The PDK used here is ASAP7 with modified .lib files: the timing, capacitance and power values were changed, while the .lef, .gds and wire RC files are unchanged. All results below are for the modified .lib, and differ from what the original PDK gives.

--- src/rtl/hazard_stall_ctrl_pkg.sv ---
// Shared types and defaults for the pipeline hazard/stall sequencer.
package hazard_stall_ctrl_pkg;

  typedef enum logic {
    ST_RUN       = 1'b0,
    ST_MISS_WAIT = 1'b1
  } state_e;

  localparam int unsigned REG_W_DEF   = 5;
  localparam int unsigned TIMEOUT_DEF = 1023;
  // Register 0 is hardwired to zero, so a load targeting it never creates a hazard.
  localparam int unsigned ZERO_REG    = 0;

  // Smallest counter width whose all-ones value reaches max_val.
  function automatic int unsigned cnt_width(input int unsigned max_val);
    return (max_val < 2) ? 1 : $clog2(max_val + 1);
  endfunction

endpackage

--- src/rtl/hazard_stall_ctrl_sat_counter.sv ---
// Up-counter with synchronous clear that sticks at all-ones instead of wrapping.
module hazard_stall_ctrl_sat_counter #(
  parameter int unsigned Width = 4
) (
  input  logic             clk_i,
  input  logic             rst_ni,
  input  logic             inc_i,
  input  logic             clr_i,
  output logic [Width-1:0] cnt_o
);

  logic [Width-1:0] cnt_q, cnt_d;

  always_comb begin
    cnt_d = cnt_q;
    if (clr_i) begin
      cnt_d = '0;
    end else if (inc_i && (cnt_q != {Width{1'b1}})) begin
      cnt_d = cnt_q + 1'b1;
    end
  end

  always_ff @(posedge clk_i or negedge rst_ni) begin
    if (!rst_ni) begin
      cnt_q <= '0;
    end else begin
      cnt_q <= cnt_d;
    end
  end

  assign cnt_o = cnt_q;

endmodule

--- src/rtl/hazard_stall_ctrl.sv ---
// Pipeline sequencer: load-use bubbles, dcache-miss freeze, deferred branch flush,
// stall-cycle statistics and a sticky miss-timeout flag.
module hazard_stall_ctrl
  import hazard_stall_ctrl_pkg::*;
#(
  parameter int unsigned REG_W   = REG_W_DEF,
  parameter int unsigned CNT_W   = 16,
  parameter int unsigned TIMEOUT = TIMEOUT_DEF
) (
  input  logic             clk_i,
  input  logic             rst_i,
  input  logic [REG_W-1:0] ifid_rs_i,
  input  logic [REG_W-1:0] ifid_rt_i,
  input  logic             ifid_uses_rt_i,
  input  logic             idex_memread_i,
  input  logic [REG_W-1:0] idex_rt_i,
  input  logic             dcache_stall_i,
  input  logic             branch_flush_i,
  output logic             bubble_o,
  output logic             pc_write_o,
  output logic             ifid_write_o,
  output logic             ifid_flush_o,
  output logic             freeze_o,
  output logic [CNT_W-1:0] stall_cnt_o,
  output logic             timeout_o
);

  localparam int unsigned MissW = cnt_width(TIMEOUT);

  state_e           state_q, state_d;
  logic             pend_flush_q, pend_flush_d;
  logic             timeout_q, timeout_d;
  logic             miss_inc, miss_clr;
  logic [MissW-1:0] miss_cnt;
  logic             lu;

  logic bubble, pc_write, ifid_write, ifid_flush, freeze;

  assign lu = idex_memread_i && (idex_rt_i != REG_W'(ZERO_REG)) &&
              ((idex_rt_i == ifid_rs_i) || (ifid_uses_rt_i && (idex_rt_i == ifid_rt_i)));

  always_comb begin
    state_d      = state_q;
    pend_flush_d = pend_flush_q;
    timeout_d    = timeout_q;
    bubble       = 1'b0;
    pc_write     = 1'b0;
    ifid_write   = 1'b0;
    ifid_flush   = 1'b0;
    freeze       = 1'b0;
    miss_inc     = 1'b0;
    miss_clr     = 1'b0;
    if (!rst_i) begin
      bubble = 1'b1;
    end else if (dcache_stall_i) begin
      // Freeze outranks any load-use bubble; a flush seen now is replayed on release.
      freeze  = 1'b1;
      state_d = ST_MISS_WAIT;
      if (branch_flush_i) begin
        pend_flush_d = 1'b1;
      end
      if (state_q == ST_MISS_WAIT) begin
        miss_inc = 1'b1;
        // Sets at the edge where the miss count reaches TIMEOUT.
        if (miss_cnt >= MissW'(TIMEOUT - 1)) begin
          timeout_d = 1'b1;
        end
      end
    end else begin
      bubble       = lu;
      pc_write     = ~lu;
      ifid_write   = ~lu;
      ifid_flush   = branch_flush_i | pend_flush_q;
      pend_flush_d = 1'b0;
      state_d      = ST_RUN;
      miss_clr     = 1'b1;
    end
  end

  always_ff @(posedge clk_i or negedge rst_i) begin
    if (!rst_i) begin
      state_q      <= ST_RUN;
      pend_flush_q <= 1'b0;
      timeout_q    <= 1'b0;
    end else begin
      state_q      <= state_d;
      pend_flush_q <= pend_flush_d;
      timeout_q    <= timeout_d;
    end
  end

  hazard_stall_ctrl_sat_counter #(
    .Width (MissW)
  ) u_miss_cnt (
    .clk_i  (clk_i),
    .rst_ni (rst_i),
    .inc_i  (miss_inc),
    .clr_i  (miss_clr),
    .cnt_o  (miss_cnt)
  );

  hazard_stall_ctrl_sat_counter #(
    .Width (CNT_W)
  ) u_stall_cnt (
    .clk_i  (clk_i),
    .rst_ni (rst_i),
    .inc_i  (~pc_write),
    .clr_i  (1'b0),
    .cnt_o  (stall_cnt_o)
  );

  assign bubble_o     = bubble;
  assign pc_write_o   = pc_write;
  assign ifid_write_o = ifid_write;
  assign ifid_flush_o = ifid_flush;
  assign freeze_o     = freeze;
  assign timeout_o    = timeout_q;

endmodule
--- config.mk ---
export PLATFORM = asap7
export DESIGN_NAME = hazard_stall_ctrl
export DESIGN_NICKNAME = d
export VERILOG_FILES = /design/src/rtl/hazard_stall_ctrl_pkg.sv /design/src/rtl/hazard_stall_ctrl_sat_counter.sv /design/src/rtl/hazard_stall_ctrl.sv
export SDC_FILE = /design/constraint.sdc
export NUM_CORES = 1
export LEC_CHECK = 0
export BC_NLDM_LIB_FILES = /design/modified/asap7sc7p5t_AO_RVT_FF_nldm_211120.lib /design/modified/asap7sc7p5t_INVBUF_RVT_FF_nldm_220122.lib /design/modified/asap7sc7p5t_OA_RVT_FF_nldm_211120.lib /design/modified/asap7sc7p5t_SIMPLE_RVT_FF_nldm_211120.lib /design/modified/asap7sc7p5t_SEQ_RVT_FF_nldm_220123.lib
export BUFFER_PORTS_ARGS = -buffer_cell BUFx4_ASAP7_75t_R
export CAP_MARGIN = 0
export CELL_PAD_IN_SITES_DETAIL_PLACEMENT = 1
export CELL_PAD_IN_SITES_GLOBAL_PLACEMENT = 1
export CORE_ASPECT_RATIO = 0.6
export CORE_MARGIN = 3
export CORE_UTILIZATION = 30
export CORNER = BC
export DETAILED_ROUTE_END_ITERATION = 10
export GPL_TIMING_DRIVEN = 1
export MAX_ROUTING_LAYER = M5
export PLACE_DENSITY_LB_ADDON = 0.1
export SYNTH_ARGS = -nofsm -noshare
export SYNTH_HDL_FRONTEND = slang
export SYNTH_HIERARCHICAL = 1
export SYNTH_MINIMUM_KEEP_SIZE = 0
export SYNTH_SLANG_ARGS = --single-unit
--- constraint.sdc ---
# times in ps, capacitances in fF
create_clock -name clk_i -period 230 [get_ports clk_i]
set_clock_uncertainty 5 [all_clocks]
set_input_delay 23 -clock clk_i [delete_from_list [all_inputs] [get_ports clk_i]]
set_output_delay 23 -clock clk_i [all_outputs]
set_load 1 [all_outputs]
--- asap7_excerpts/config.mk ---
# Some lines of asap7/config.mk
# A value set with ?= is a default, which the design's own settings replace.
export DONT_USE_CELLS          = *x1p*_ASAP7* *xp*_ASAP7*
export DONT_USE_CELLS          += SDF* ICG*
export IO_PLACER_H             ?= M4
export IO_PLACER_V             ?= M5
export MIN_ROUTING_LAYER       ?= M2
export MIN_CLK_ROUTING_LAYER   ?= M4
export MAX_ROUTING_LAYER       ?= M7
--- asap7_excerpts/tech.lef ---
# Some lines of asap7/lef/asap7_tech_1x_201209.lef
LAYER M2
  TYPE ROUTING ;
  DIRECTION HORIZONTAL ;
  WIDTH 0.018 ;
  PITCH 0.045 0.036 ;
END M2
LAYER M3
  TYPE ROUTING ;
  DIRECTION VERTICAL ;
  PITCH 0.036 ;
  WIDTH 0.018 ;
END M3
LAYER M4
  TYPE ROUTING ;
  DIRECTION HORIZONTAL ;
  PITCH 0.048 ;
  WIDTH 0.024 ;
END M4
LAYER M5
  TYPE ROUTING ;
  DIRECTION VERTICAL ;
  PITCH 0.048 ;
  WIDTH 0.024 ;
END M5
LAYER M6
  TYPE ROUTING ;
  DIRECTION HORIZONTAL ;
  PITCH 0.064 ;
  WIDTH 0.032 ;
END M6
LAYER M7
  TYPE ROUTING ;
  DIRECTION VERTICAL ;
  PITCH 0.064 ;
  WIDTH 0.032 ;
  TYPE ROUTING ;
  DIRECTION VERTICAL ;
END M7
# Some lines of asap7/lef/asap7sc7p5t_28_R_1x_220121a.lef
SITE asap7sc7p5t
  CLASS CORE ;
  SIZE 0.054 BY 0.270 ;
END asap7sc7p5t
--- asap7_excerpts/setRC.tcl ---
# Some lines of asap7/setRC.tcl
# kohm/um and fF/um, for estimates until the routed wires are extracted.
set_layer_rc -layer M2 -resistance 4.62311E-02 -capacitance 1.84542E-01
set_layer_rc -layer M3 -resistance 3.63251E-02 -capacitance 1.53955E-01
set_layer_rc -layer M4 -resistance 2.03083E-02 -capacitance 1.89434E-01
set_layer_rc -layer M5 -resistance 1.93005E-02 -capacitance 1.71593E-01
set_layer_rc -layer M6 -resistance 1.18619E-02 -capacitance 1.76146E-01
set_layer_rc -layer M7 -resistance 1.25311E-02 -capacitance 1.47030E-01
set_wire_rc -signal -resistance 3.23151E-02 -capacitance 1.73323E-01
set_wire_rc -clock -resistance 5.13971E-02 -capacitance 1.44549E-01
--- asap7_excerpts/modified/cells.lib ---
/* modified .lib (not the original values) */
/* An excerpt, not the whole library; the values are the modified ones that the flow read. Cells:
   for some kinds of gate, the type with the most instances after synthesis of run 1. Some cells of
   the worst setup path after layout of run 1 are included. Some of that path's arcs have their
   delay table, with only the index points near the path's slews and loads. Where several tables fit
   an arc's edges, the slowest sets its delay; tables that set no delay on this path are left out.
   The other tables are samples, cut to their first index points. All files have the units and
   conditions of the first. Other cells, attributes and tables are omitted. */
/* /design/modified/asap7sc7p5t_AO_RVT_FF_nldm_211120.lib (modified) */
library (asap7sc7p5t_AO_RVT_FF_nldm_211120) {
  delay_model : table_lookup;
  capacitive_load_unit (1,ff);
  leakage_power_unit : "1pW";
  time_unit : "1ps";
  voltage_unit : "1V";
  nom_voltage : 0.77;
  lu_table_template (delay_template_7x7_x1) {
    variable_1 : input_net_transition;
    variable_2 : total_output_net_capacitance;
  }
  cell (AO21x1_ASAP7_75t_R) {
    area : 0.08748;
    leakage_power () {
      value : 123.023;
    }
    pin (Y) {
      direction : output;
      function : "(A1 * A2) + (B)";
      max_capacitance : 46.08;
    }
    pin (A1) {
      direction : input;
      capacitance : 0.626208;
    }
    pin (A2) {
      direction : input;
      capacitance : 0.640515;
    }
    pin (B) {
      direction : input;
      capacitance : 0.640808;
    }
  }
  cell (AO21x2_ASAP7_75t_R) {
    area : 0.10206;
    pin (Y) {
      direction : output;
      function : "(A1 * A2) + (B)";
      max_capacitance : 92.16;
      timing () {
        related_pin : "A1";
        timing_sense : positive_unate;
        timing_type : combinational;
        cell_rise (delay_template_7x7_x1) {
          index_1 ("10, 20");
          index_2 ("1.44, 2.88");
          values ( \
            "22.5884, 26.1818", \
            "25.0651, 28.6516" \
          );
        }
      }
    }
    pin (A1) {
      direction : input;
      capacitance : 0.625831;
    }
    pin (A2) {
      direction : input;
      capacitance : 0.641914;
    }
    pin (B) {
      direction : input;
      capacitance : 0.642169;
    }
  }
}
/* /design/modified/asap7sc7p5t_INVBUF_RVT_FF_nldm_220122.lib (modified) */
library (asap7sc7p5t_INVBUF_RVT_FF_nldm_211120) {
  lu_table_template (delay_template_7x7_x1) {
    variable_1 : input_net_transition;
    variable_2 : total_output_net_capacitance;
  }
  power_lut_template (power_template_7x7_x1) {
    variable_1 : input_transition_time;
    variable_2 : total_output_net_capacitance;
  }
  cell (BUFx4_ASAP7_75t_R) {
    area : 0.10206;
    pin (Y) {
      direction : output;
      function : "A";
      max_capacitance : 184.32;
      timing () {
        related_pin : "A";
        timing_sense : positive_unate;
        timing_type : combinational;
        cell_rise (delay_template_7x7_x1) {
          index_1 ("5, 10");
          index_2 ("2.88, 5.76");
          values ( \
            "23.5038, 26.9979", \
            "25.5357, 29.1136" \
          );
        }
      }
    }
    pin (A) {
      direction : input;
      capacitance : 0.698359;
    }
  }
  cell (BUFx6f_ASAP7_75t_R) {
    area : 0.1458;
    leakage_power () {
      value : 315.725;
    }
    pin (Y) {
      direction : output;
      function : "A";
      max_capacitance : 184.32;
    }
    pin (A) {
      direction : input;
      capacitance : 1.59979;
    }
  }
  cell (INVx1_ASAP7_75t_R) {
    area : 0.04374;
    leakage_power () {
      value : 54.1429;
    }
    pin (Y) {
      direction : output;
      function : "!A";
      max_capacitance : 46.08;
      timing () {
        related_pin : "A";
        timing_sense : negative_unate;
        timing_type : combinational;
        cell_fall (delay_template_7x7_x1) {
          index_1 ("5, 10, 20");
          index_2 ("2.88, 5.76");
          values ( \
            "12.0644, 20.335", \
            "14.0984, 22.2885", \
            "17.805, 26.349" \
          );
        }
      }
      internal_power () {
        related_pin : "A";
        rise_power (power_template_7x7_x1) {
          index_1 ("5, 10, 20");
          index_2 ("0.72, 1.44, 2.88");
          values ( \
            "0.104596, 0.107725, 0.110291", \
            "0.100708, 0.102591, 0.104497", \
            "0.102066, 0.102802, 0.103416" \
          );
        }
      }
    }
    pin (A) {
      direction : input;
      capacitance : 0.758925;
    }
  }
}
/* /design/modified/asap7sc7p5t_OA_RVT_FF_nldm_211120.lib (modified) */
library (asap7sc7p5t_OA_RVT_FF_nldm_211120) {
  lu_table_template (delay_template_7x7_x1) {
    variable_1 : input_net_transition;
    variable_2 : total_output_net_capacitance;
  }
  cell (OA211x2_ASAP7_75t_R) {
    area : 0.11664;
    pin (Y) {
      direction : output;
      function : "(A1 * B * C) + (A2 * B * C)";
      max_capacitance : 92.16;
      timing () {
        related_pin : "B";
        timing_sense : positive_unate;
        timing_type : combinational;
        when : "(A1 * !A2 * C)";
        cell_rise (delay_template_7x7_x1) {
          index_1 ("10, 20, 40");
          index_2 ("1.44, 2.88");
          values ( \
            "19.1143, 21.7285", \
            "21.0572, 23.6719", \
            "24.0973, 26.7343" \
          );
        }
      }
    }
    pin (A1) {
      direction : input;
      capacitance : 0.633164;
    }
    pin (A2) {
      direction : input;
      capacitance : 0.66739;
    }
    pin (B) {
      direction : input;
      capacitance : 0.51131;
    }
    pin (C) {
      direction : input;
      capacitance : 0.523295;
    }
  }
  cell (OAI21x1_ASAP7_75t_R) {
    area : 0.11664;
    leakage_power () {
      value : 149.267;
    }
    pin (Y) {
      direction : output;
      function : "(!A1 * !A2) + (!B)";
      max_capacitance : 46.08;
    }
    pin (A1) {
      direction : input;
      capacitance : 1.44988;
    }
    pin (A2) {
      direction : input;
      capacitance : 1.26234;
    }
    pin (B) {
      direction : input;
      capacitance : 1.6133;
    }
  }
}
/* /design/modified/asap7sc7p5t_SIMPLE_RVT_FF_nldm_211120.lib (modified) */
library (asap7sc7p5t_SIMPLE_RVT_FF_nldm_250407) {
  lu_table_template (delay_template_7x7) {
    variable_1 : input_net_transition;
    variable_2 : total_output_net_capacitance;
  }
  power_lut_template (power_template_7x7) {
    variable_1 : input_transition_time;
    variable_2 : total_output_net_capacitance;
  }
  cell (AND3x1_ASAP7_75t_R) {
    area : 0.08748;
    cell_leakage_power : 84.4718;
    leakage_power () {
      value : 84.4718;
    }
    pin (Y) {
      direction : output;
      function : "(A * B * C)";
      max_capacitance : 46.08;
    }
    pin (A) {
      direction : input;
      capacitance : 0.646789;
    }
    pin (B) {
      direction : input;
      capacitance : 0.606323;
    }
    pin (C) {
      direction : input;
      capacitance : 0.638963;
    }
  }
  cell (AND5x1_ASAP7_75t_R) {
    area : 0.11664;
    pin (Y) {
      direction : output;
      function : "(A * B * C * D * E)";
      max_capacitance : 368.64;
      timing () {
        related_pin : "C";
        timing_sense : positive_unate;
        timing_type : combinational;
        cell_rise (delay_template_7x7) {
          index_1 ("5, 10, 20, 40");
          index_2 ("5.76, 11.52");
          values ( \
            "39.498, 54.4554", \
            "40.3064, 55.2717", \
            "41.7739, 56.7323", \
            "44.4559, 59.4649" \
          );
        }
      }
    }
    pin (A) {
      direction : input;
      capacitance : 0.560123;
    }
    pin (B) {
      direction : input;
      capacitance : 0.515829;
    }
    pin (C) {
      direction : input;
      capacitance : 0.51443;
    }
    pin (D) {
      direction : input;
      capacitance : 0.514111;
    }
    pin (E) {
      direction : input;
      capacitance : 0.554801;
    }
  }
  cell (NAND2x1_ASAP7_75t_R) {
    area : 0.08748;
    cell_leakage_power : 106.613;
    leakage_power () {
      value : 106.613;
    }
    pin (Y) {
      direction : output;
      function : "(!A) + (!B)";
      max_capacitance : 46.08;
      timing () {
        related_pin : "B";
        timing_sense : negative_unate;
        timing_type : combinational;
        cell_rise (delay_template_7x7) {
          index_1 ("20, 40, 80");
          index_2 ("0.72, 1.44, 2.88");
          values ( \
            "9.34297, 11.9412, 16.0563", \
            "12.3966, 15.8007, 21.203", \
            "16.9721, 21.4544, 28.5363" \
          );
        }
      }
    }
    pin (A) {
      direction : input;
      capacitance : 1.35951;
    }
    pin (B) {
      direction : input;
      capacitance : 1.36149;
    }
  }
  cell (NOR2x1_ASAP7_75t_R) {
    area : 0.08748;
    cell_leakage_power : 69.7268;
    leakage_power () {
      value : 69.7268;
    }
    pin (Y) {
      direction : output;
      function : "(!A * !B)";
      max_capacitance : 46.08;
      timing () {
        related_pin : "A";
        timing_sense : negative_unate;
        timing_type : combinational;
        cell_rise (delay_template_7x7) {
          index_1 ("5, 10");
          index_2 ("0.72, 1.44, 2.88");
          values ( \
            "9.19834, 11.7593, 16.7682", \
            "10.8506, 13.4933, 18.5272" \
          );
        }
      }
    }
    pin (A) {
      direction : input;
      capacitance : 1.13302;
    }
    pin (B) {
      direction : input;
      capacitance : 1.14836;
    }
  }
  cell (OR3x1_ASAP7_75t_R) {
    area : 0.08748;
    cell_leakage_power : 104.842;
    leakage_power () {
      value : 104.842;
    }
    pin (Y) {
      direction : output;
      function : "(A) + (B) + (C)";
      max_capacitance : 46.08;
    }
    pin (A) {
      direction : input;
      capacitance : 0.62101;
    }
    pin (B) {
      direction : input;
      capacitance : 0.582528;
    }
    pin (C) {
      direction : input;
      capacitance : 0.613955;
    }
  }
  cell (OR4x1_ASAP7_75t_R) {
    area : 0.10206;
    pin (Y) {
      direction : output;
      function : "(A) + (B) + (C) + (D)";
      max_capacitance : 46.08;
      timing () {
        related_pin : "D";
        timing_sense : positive_unate;
        timing_type : combinational;
        cell_fall (delay_template_7x7) {
          index_1 ("20, 40, 80");
          index_2 ("0.72, 1.44");
          values ( \
            "22.5007, 24.8363", \
            "24.4257, 26.8109", \
            "27.1847, 29.6333" \
          );
        }
      }
    }
    pin (A) {
      direction : input;
      capacitance : 0.624084;
    }
    pin (B) {
      direction : input;
      capacitance : 0.582963;
    }
    pin (C) {
      direction : input;
      capacitance : 0.581717;
    }
    pin (D) {
      direction : input;
      capacitance : 0.598921;
    }
  }
  cell (TIEHIx1_ASAP7_75t_R) {
    area : 0.04374;
    cell_leakage_power : 1.34916;
    leakage_power () {
      value : 1.34916;
    }
    pin (H) {
      direction : output;
      function : "1";
    }
  }
  cell (XNOR2x1_ASAP7_75t_R) {
    area : 0.17496;
    cell_leakage_power : 306.729;
    leakage_power () {
      value : 306.729;
    }
    pin (Y) {
      direction : output;
      function : "(A * B) + (!A * !B)";
      max_capacitance : 46.08;
      timing () {
        related_pin : "A";
        timing_sense : positive_unate;
        timing_type : combinational;
        when : "B";
        cell_rise (delay_template_7x7) {
          index_1 ("10, 20");
          index_2 ("0.72, 1.44");
          values ( \
            "19.4126, 21.1905", \
            "22.7054, 24.4874" \
          );
        }
      }
      internal_power () {
        related_pin : "B";
        rise_power (power_template_7x7) {
          index_1 ("5, 10");
          index_2 ("0.72, 1.44, 2.88");
          values ( \
            "0.779732, 0.783046, 0.786377", \
            "0.770049, 0.774665, 0.778999" \
          );
        }
      }
    }
    pin (A) {
      direction : input;
      capacitance : 1.69803;
    }
    pin (B) {
      direction : input;
      capacitance : 1.71623;
    }
  }
}
/* /design/modified/asap7sc7p5t_SEQ_RVT_FF_nldm_220123.lib (modified) */
library (asap7sc7p5t_SEQ_RVT_FF_nldm_220123) {
  lu_table_template (delay_template_7x7) {
    variable_1 : input_net_transition;
    variable_2 : total_output_net_capacitance;
  }
  power_lut_template (passive_power_template_7x1) {
    variable_1 : input_transition_time;
  }
  cell (DFFASRHQNx1_ASAP7_75t_R) {
    area : 0.37908;
    leakage_power () {
      value : 320.327;
    }
    pin (QN) {
      direction : output;
      function : "IQN";
      max_capacitance : 46.08;
      timing () {
        related_pin : "CLK";
        timing_sense : non_unate;
        timing_type : rising_edge;
        cell_rise (delay_template_7x7) {
          index_1 ("5, 10");
          index_2 ("0.72, 1.44, 2.88");
          values ( \
            "33.9884, 37.2377, 42.601", \
            "35.3823, 38.6409, 44.0067" \
          );
        }
      }
    }
    pin (CLK) {
      direction : input;
      capacitance : 0.4629;
      internal_power () {
        when : "(!D * !RESETN * !SETN * !QN)";
        rise_power (passive_power_template_7x1) {
          index_1 ("5, 10, 20");
          values ( \
            "0.344535, 0.33955, 0.334721" \
          );
        }
      }
    }
    pin (D) {
      direction : input;
      capacitance : 0.573555;
    }
    pin (RESETN) {
      direction : input;
      capacitance : 0.738676;
    }
    pin (SETN) {
      direction : input;
      capacitance : 1.0713;
    }
    ff (IQN,IQNN) {
      clear : "!SETN";
      clocked_on : "CLK";
      next_state : "!D";
      preset : "!RESETN";
    }
  }
}
# results with the modified .lib
======== The excerpt's cells in the synthesized netlist of run 1 ========
cells by type
  cell              count  area of all instances (sq um)
  INVx1             38     1.662
  DFFASRHQNx1       29     10.993
  XNOR2x1           12     2.100
  AND3x1            12     1.050
  AO21x1            9      0.787
  NAND2x1           9      0.787
  OR3x1             8      0.700
  OAI21x1           7      0.816
  OR4x1             6      0.612
  OA211x2           5      0.583
  AO21x2            5      0.510
  NOR2x1            5      0.437
  TIEHIx1           3      0.131
  BUFx6f            2      0.292
  AND5x1            2      0.233
  other types (17)  45     4.913
  total             197    26.608

======== Slew, load and delay along the final worst setup path of run 1 ========
Loads are pin plus wire capacitance. Wire resistance can move a delay away from a plain table lookup.
launch
  path type ............................... input port to flip-flop
  arrival at the input port ............... 23.0 ps
arcs
  cell     arc      transitions   input wire delay (ps)  slew at the input (ps)  output load (fF)  cell delay (ps)  output arrival (ps)
  BUFx4    A -> Y   rise -> rise  0.1                    0.2                     4.22              23.0             46.1
  XNOR2x1  A -> Y   rise -> rise  0.4                    15.7                    0.78              21.4             67.9
  AND5x1   C -> Y   rise -> rise  0.1                    15.7                    0.71              28.0             96.0
  AO21x2   B -> Y   rise -> rise  0.1                    11.4                    2.76              22.4             118.4
  AO21x2   A1 -> Y  rise -> rise  0.2                    17.6                    0.79              22.8             141.5
  INVx1    A -> Y   rise -> fall  0.1                    9.4                     4.28              17.7             159.2
  OR4x1    D -> Y   fall -> fall  0.3                    29.5                    0.81              23.7             183.2
  AO21x1   B -> Y   fall -> fall  0.1                    8.7                     3.71              33.6             217.0
  NAND2x1  B -> Y   fall -> rise  0.3                    32.2                    0.62              10.8             228.1
  OA211x2  B -> Y   rise -> rise  0.0                    14.2                    0.71              18.6             246.7
at the end point
  data arrival time ....................... 246.8 ps
  required time ........................... 267.1 ps
  slack ................................... 20.3 ps

# results with the modified .lib
==> results of run 1 <==
==> placed cells by master (no fill, tap or decap) <==
master	n
BUFx2	1
AO21x1	9
NOR2x1	5
XNOR2x2	1
TIELOx1	3
OR4x2	5
OR3x1	8
DFFASRHQNx1	29
AOI211x1	2
OR2x2	4
BUFx12	2
OR5x1	3
AOI21x1	4
AND4x1	3
OA21x2	3
NAND2x1	9
AO21x2	5
OR3x4	1
BUFx3	7
OR3x2	2
INVx2	1
BUFx4	47
AND2x2	8
AND2x4	1
OA211x2	5
OAI21x1	7
XNOR2x1	12
AND5x1	2
OR4x1	6
TIEHIx1	29
NOR2x2	1
AND3x1	12
AND3x2	2
INVx1	38
NOR3x1	2
==> routing by layer <==
metal	vias up	part of all wire (%)
M6	0	0
M5	0	2.4
M3	95	36
M4	25	18
M1	767	-
M2	1085	43
M7	-	0
==> kinds of logic (layout without fill, tap and decap cells) <==
family                    count (synthesis)  count (layout)  share of synthesized area (%)
DFF                                      29              29                           41.3
buffers and inverters                    42              96                           7.89
other                                     4              32                          0.658
AOI/OAI and AO/OA                        35              35                           14.4
and+or+nand+nor                          74              74                           27.3
xor gates and xnor gates                 13              13                           8.49
==> path summary, 6_finish.rpt <==
path	to	slack [ps]	cells after the start
max in group asynchronous	u_stall_cnt/cnt_o[1]	187	3
hold / removal	pend_flush_q	5	3
setup reg to reg	u_stall_cnt/cnt_o[6]	27	5
hold reg to reg	u_stall_cnt/cnt_o[15]	38	1
min in group asynchronous	u_stall_cnt/cnt_o[6]	5	3
setup / recovery	u_stall_cnt/cnt_o[3]	20	10
==> worst max-delay path, stage by stage <==
cell and delay [ps]:
BUFx4 23, XNOR2x1 21, AND5x1 28, AO21x2 22
AO21x2 23, INVx1 18, OR4x1 24, AO21x1 34
NAND2x1 11, OA211x2 19
==> cell type report <==
| class | instances | area [sq um] | share of cell area (%) |
|---|---|---|---|
| tap | 52 | 1.52 | 4.34 |
| clock inverter | 1 | 0.0583 | 0.167 |
| clock buffer | 7 | 0.977 | 2.80 |
| inverter | 38 | 1.66 | 4.76 |
| multi-input combinational | 122 | 13.3 | 38.2 |
| timing repair buffer | 50 | 4.97 | 14.2 |
| sequential | 29 | 11.0 | 31.5 |
| tie | 32 | 1.40 | 4.01 |
==> stage by stage <==
stage | cell area [sq um] | total power [W] | TNS, ps | worst slack (ps) | hold WS (ps)
after floorplan | 27.8 | 0.000160 | 0 | 0.298 | 2.45
after global placement | 33.8 | 0.000186 | -402 | -33.8 | 39.0
after detailed placement | 33.8 | 0.000186 | -419 | -35.6 | 38.6
after CTS | 34.9 | 0.000338 | 0 | 22.7 | 2.87
after global routing | 34.9 | 0.000347 | 0 | 15.6 | 2.89
final | 34.9 | 0.000333 | 0 | 20.3 | 5.13
==> registers in the layout, indices dropped and copies added (netlist names) <==
register,cells
u_stall_cnt/cnt_o,16
u_miss_cnt/cnt_o,10
pend_flush_q,1
state_q,1
timeout_o,1
==> report_power, final <==
part	switching, W	internal [W]	leakage (nW)	total, W
clock	0.0000714	0.0000790	1.07	0.000150
sequential	0.00000511	0.000118	4.95	0.000123
combinational	0.0000331	0.0000265	21.2	0.0000596
==> out/metrics.cfg, run 1 <==
[synth]
syn_area_sq_um = 26.6
yosys-top-cells-count = 38 x INVx1, 29 x DFFASRHQNx1, 12 x AND3x1, 12 x XNOR2x1
synthArstFlopShare_pct = 100
yosys.cell_count.top_type = INVx1
syn_area_per_cell_sq_um = 0.135
synth_top_area_share_pct = 41.3
synth_cells = 197
synth.area.top_cells = DFFASRHQNx1 41%, XNOR2x1 7.9%, INVx1 6.2%, AND3x1 3.9%, OAI21x1 3.1%
yosysUniqueCellTypes = 32
ys_ff_latch = 29
yosysWarningCount = 34
synth_ff_type = DFFASRHQNx1
synth_top_area_cell = DFFASRHQNx1
yosysSeqAreaShare_pct = 41.3

[global_route]
grt_pass1_vias = 1899
grt_util_m3_pct = 5.06
grt-ovfl-total = 0
grt_pass1_wl_um = 1050
grt_usage_pct = 4.55
grt_util_m4_pct = 3.45
top_usage_layer = M2
gr-usage-m2_pct = 7.93
grt_max_degree = 23

[floorplanning]
die_h_um = 13.3
rows = 26
die_x_um = 18.2
dieArea_sq_um = 241
io_pins = 43
start_util_pct = 31.3
core_region_area_sq_um = 84.9

[clocking]
clock-sinks = 29
cts.path.max_buffers = 2
hold_buffers = 1
cts_buffers = 5
ctsResizeCount = 0
htree_levels = 2
clk_pin_slew_ps = 18
ctsRootBufferMaster = BUFx4
cts_setup_buffers = 0
worstSkewPairLatency_ps = 56
cts_tree = done

[routing]
vias = 1972
totalWireLength_um = 667
drt-m2-wl_um = 290
m4_length_um = 122
drtPass1Iterations = 4
drt_iter0_drc = 43
ant_nets = 0
wl_m3_um = 238
wire_per_inst_um = 2.02
drc = 0
viasPerCell = 5.96

[job]
cap_violations = 0

[sta]
finalCritPeriodShare_pct = 91.2
max_freq_ghz = 4.77
rsz0062_at_grt = no
slew_violations = 0
tightest_slew_ps = 64.2
max-slew-margin-rel_pct = 79.9
setup_viol = 0
hold_viol_final = 0
layout_min_cycle_time_ps = 210

[setup_path]
cp-startpoint = idex_rt_i[2]
criticalPathCategory = input pin to register
critPathLaunchType = input pin
crit_path_max_fanout = 6
worst_ep_arrival_time_ps = 247
endpoint_kind = register
crit_required_ps = 267
r2r_start = u_stall_cnt/cnt_o[9]

[pwr]
ir_worst_vdd_v = 0.00192
p_per_area_nw_per_um2 = 9540
leakage_nw = 27.2

[place]
place_hpwl_um = 557
port_buffers = 42
gp_congestion = 0.554
placed_cells = 322

[final_layout]
insertedDiodeCount = 0
num-fill-cells = 554
final_cells = 331
final_net_count = 299
postLayoutCoreUtil_pct = 41.1
drive_gt1_share_pct = 34.4
area_growth_syn_to_layout_pct = 31.2

[outcome]
status = finished, final reports clean

[worst_hold_path]
min-delay-path-class = input pin to register
holdCritStartpoint = branch_flush_i

No activity file was read; power rests on OpenSTA's default activity.
==> inputs of run 2 (changes only) <==
--- a/config.mk
+++ b/config.mk
@@ -12,7 +12,7 @@
 export CELL_PAD_IN_SITES_GLOBAL_PLACEMENT = 1
 export CORE_ASPECT_RATIO = 0.6
 export CORE_MARGIN = 3
-export CORE_UTILIZATION = 30
+export CORE_UTILIZATION = 39
 export CORNER = BC
 export DETAILED_ROUTE_END_ITERATION = 10
 export GPL_TIMING_DRIVEN = 1
# results with the modified .lib
==> run 2 against run 1 <==
The run now ends with hold timing unresolved. Combinational power hardly changed. Sequential power about the same. Final cell count shrank 3.0%. Die area fell by 14%. Critical path depth stayed put. Non-clock buffer count fell by 2. Sequential share of layout area is 0.58 points higher. Fmax decreased by 1.2%. First-iteration DRC count shrank 9.3%. Clock-buffer cell count unchanged. Largest power group is now registers.
==> out/metrics.cfg, run 2 (synthesis gave the netlist of run 1 again) <==
[outcome]
status = complete, but fails checks
violations = hold timing

[clocking]
hold_buffers = 0
cts_tree = done
cts_buffers = 5
htree_levels = 2
ctsRootBufferMaster = BUFx4
cts.path.max_buffers = 2
clk_pin_slew_ps = 18
ctsResizeCount = 0
clock-sinks = 29
worstSkewPairLatency_ps = 55
cts_setup_buffers = 0

[sta]
layout_min_cycle_time_ps = 212
max_freq_ghz = 4.71
fin_ws_ps = 17.8
hold_ws_ps = -0.147
finalCritPeriodShare_pct = 92.2
slew_violations = 0
tightest_slew_ps = 93.0
setup_viol = 0
max-slew-margin-rel_pct = 71.0
rsz0062_at_grt = no
hold_viol_final = 1
setup-tns-final_ps = 0

[setup_path]
worst_ep_arrival_time_ps = 249
crit_family = compound AO/OA/AOI/OAI gates
max_stage_delay_ps = 32
cp_cell_sequence = BUFx4, XNOR2x1, AND5x1, AO21x2, AO21x2, INVx1, OR4x1, AO21x2, XNOR2x1, AND2x4
criticalPathCategory = input pin to register
crit_path_max_fanout = 6
path_common_cell = AO21x2
critPathLaunchType = input pin
endpoint_kind = register
crit_buf_inv = 2
crit_required_ps = 267
cp_slowest_cell = AO21x2

[final_layout]
final_cell_mix = 47 x BUFx4, 38 x INVx1, 29 x DFFASRHQNx1, 29 x TIEHIx1
drive_gt1_share_pct = 33.9
postLayoutCoreUtil_pct = 54.3
final_cell_area_sq_um = 34.3
insertedDiodeCount = 0
area_growth_syn_to_layout_pct = 28.9
final_common_cell = BUFx4
final_net_count = 297
largest_register_ffs = 16

[global_route]
grt_pass1_wl_um = 1050
top_usage_layer = M2
grt_util_m3_pct = 6.95
grt_max_degree = 32
grt-ovfl-total = 0
grt_util_m4_pct = 1.68
gr-usage-m2_pct = 9.62
grt_usage_pct = 5.23
grt_pass1_vias = 1873

[place]
pre_cts_ws_ps = -35.8
placed_area_sq_um = 33.5
gp_congestion = 0.568
place_hpwl_um = 562
port_buffers = 42

[routing]
drt_iter0_drc = 39
ant_nets = 0
wire_per_inst_um = 2.09
drtPass1Iterations = 3
viasPerCell = 6.30
totalWireLength_um = 671
drc = 0
vias = 2021

[floorplanning]
rows = 22
core_region_area_sq_um = 63.2
dieArea_sq_um = 207
die_x_um = 16.7
die_h_um = 12.4
start_util_pct = 42.1
io_pins = 43

[pwr]
ir_worst_vdd_v = 0.00391
leakage_nw = 26.8
p_per_area_nw_per_um2 = 8910

[worst_hold_path]
min-delay-path-class = input pin to async pin

[job]
cap_violations = 0

==> run 2: changes by cell type in the layout (fill, tap and decap cells not counted) <==
cell,before,now
BUFx12,2,0
BUFx5,0,2
BUFx2,1,0
BUFx3,7,6
==> run 2: area by class of cell <==
type	instances	area, sq um
Inverter	38	1.66
Timing Repair Buffer	48	4.81
Clock inverter	1	0.0583
Sequential cell	29	11.0
Clock buffer	7	0.744
Multi-Input combinational cell	122	13.3
Tap cell	44	1.28
Fill cell	462	28.9
Tie cell	32	1.40
==> run 2: report_power, final <==
group | internal, W | total, W | switching (W) | leakage (nW)
Sequential | 0.000118 | 0.000123 | 0.00000447 | 4.95
Combinational | 0.0000262 | 0.0000599 | 0.0000338 | 21.1
Clock | 0.0000557 | 0.000123 | 0.0000673 | 0.751
==> run 2: per-layer routing <==
layer  up-vias  routed length (um)
M3         109                 275
M4          36                  62
M2        1115                 296
M1         761                   -
M7           -                   0
M5           0                  36
M6           0                   0
==> run 2: path summary, 6_finish.rpt <==
path                                       from                   end  slack (ps)  cells past startpoint
max in group asynchronous                 rst_i          pend_flush_q         194                      2
setup / recovery                   idex_rt_i[1]  u_stall_cnt/cnt_o[6]          18                     10
setup reg to reg           u_stall_cnt/cnt_o[9]  u_stall_cnt/cnt_o[6]          27                      5
min in group clk_i               branch_flush_i          pend_flush_q           4                      3
hold / removal                            rst_i             timeout_o        -0.1                      2
hold reg to reg             u_miss_cnt/cnt_o[9]   u_miss_cnt/cnt_o[9]          39                      1
==> run 2: through the flow <==
step                      total power, W  cells
after floorplan                 0.000160    225
after global placement          0.000186    313
after detailed placement        0.000186    313
after CTS                       0.000308    321
after global routing            0.000319    321
final                           0.000305    321
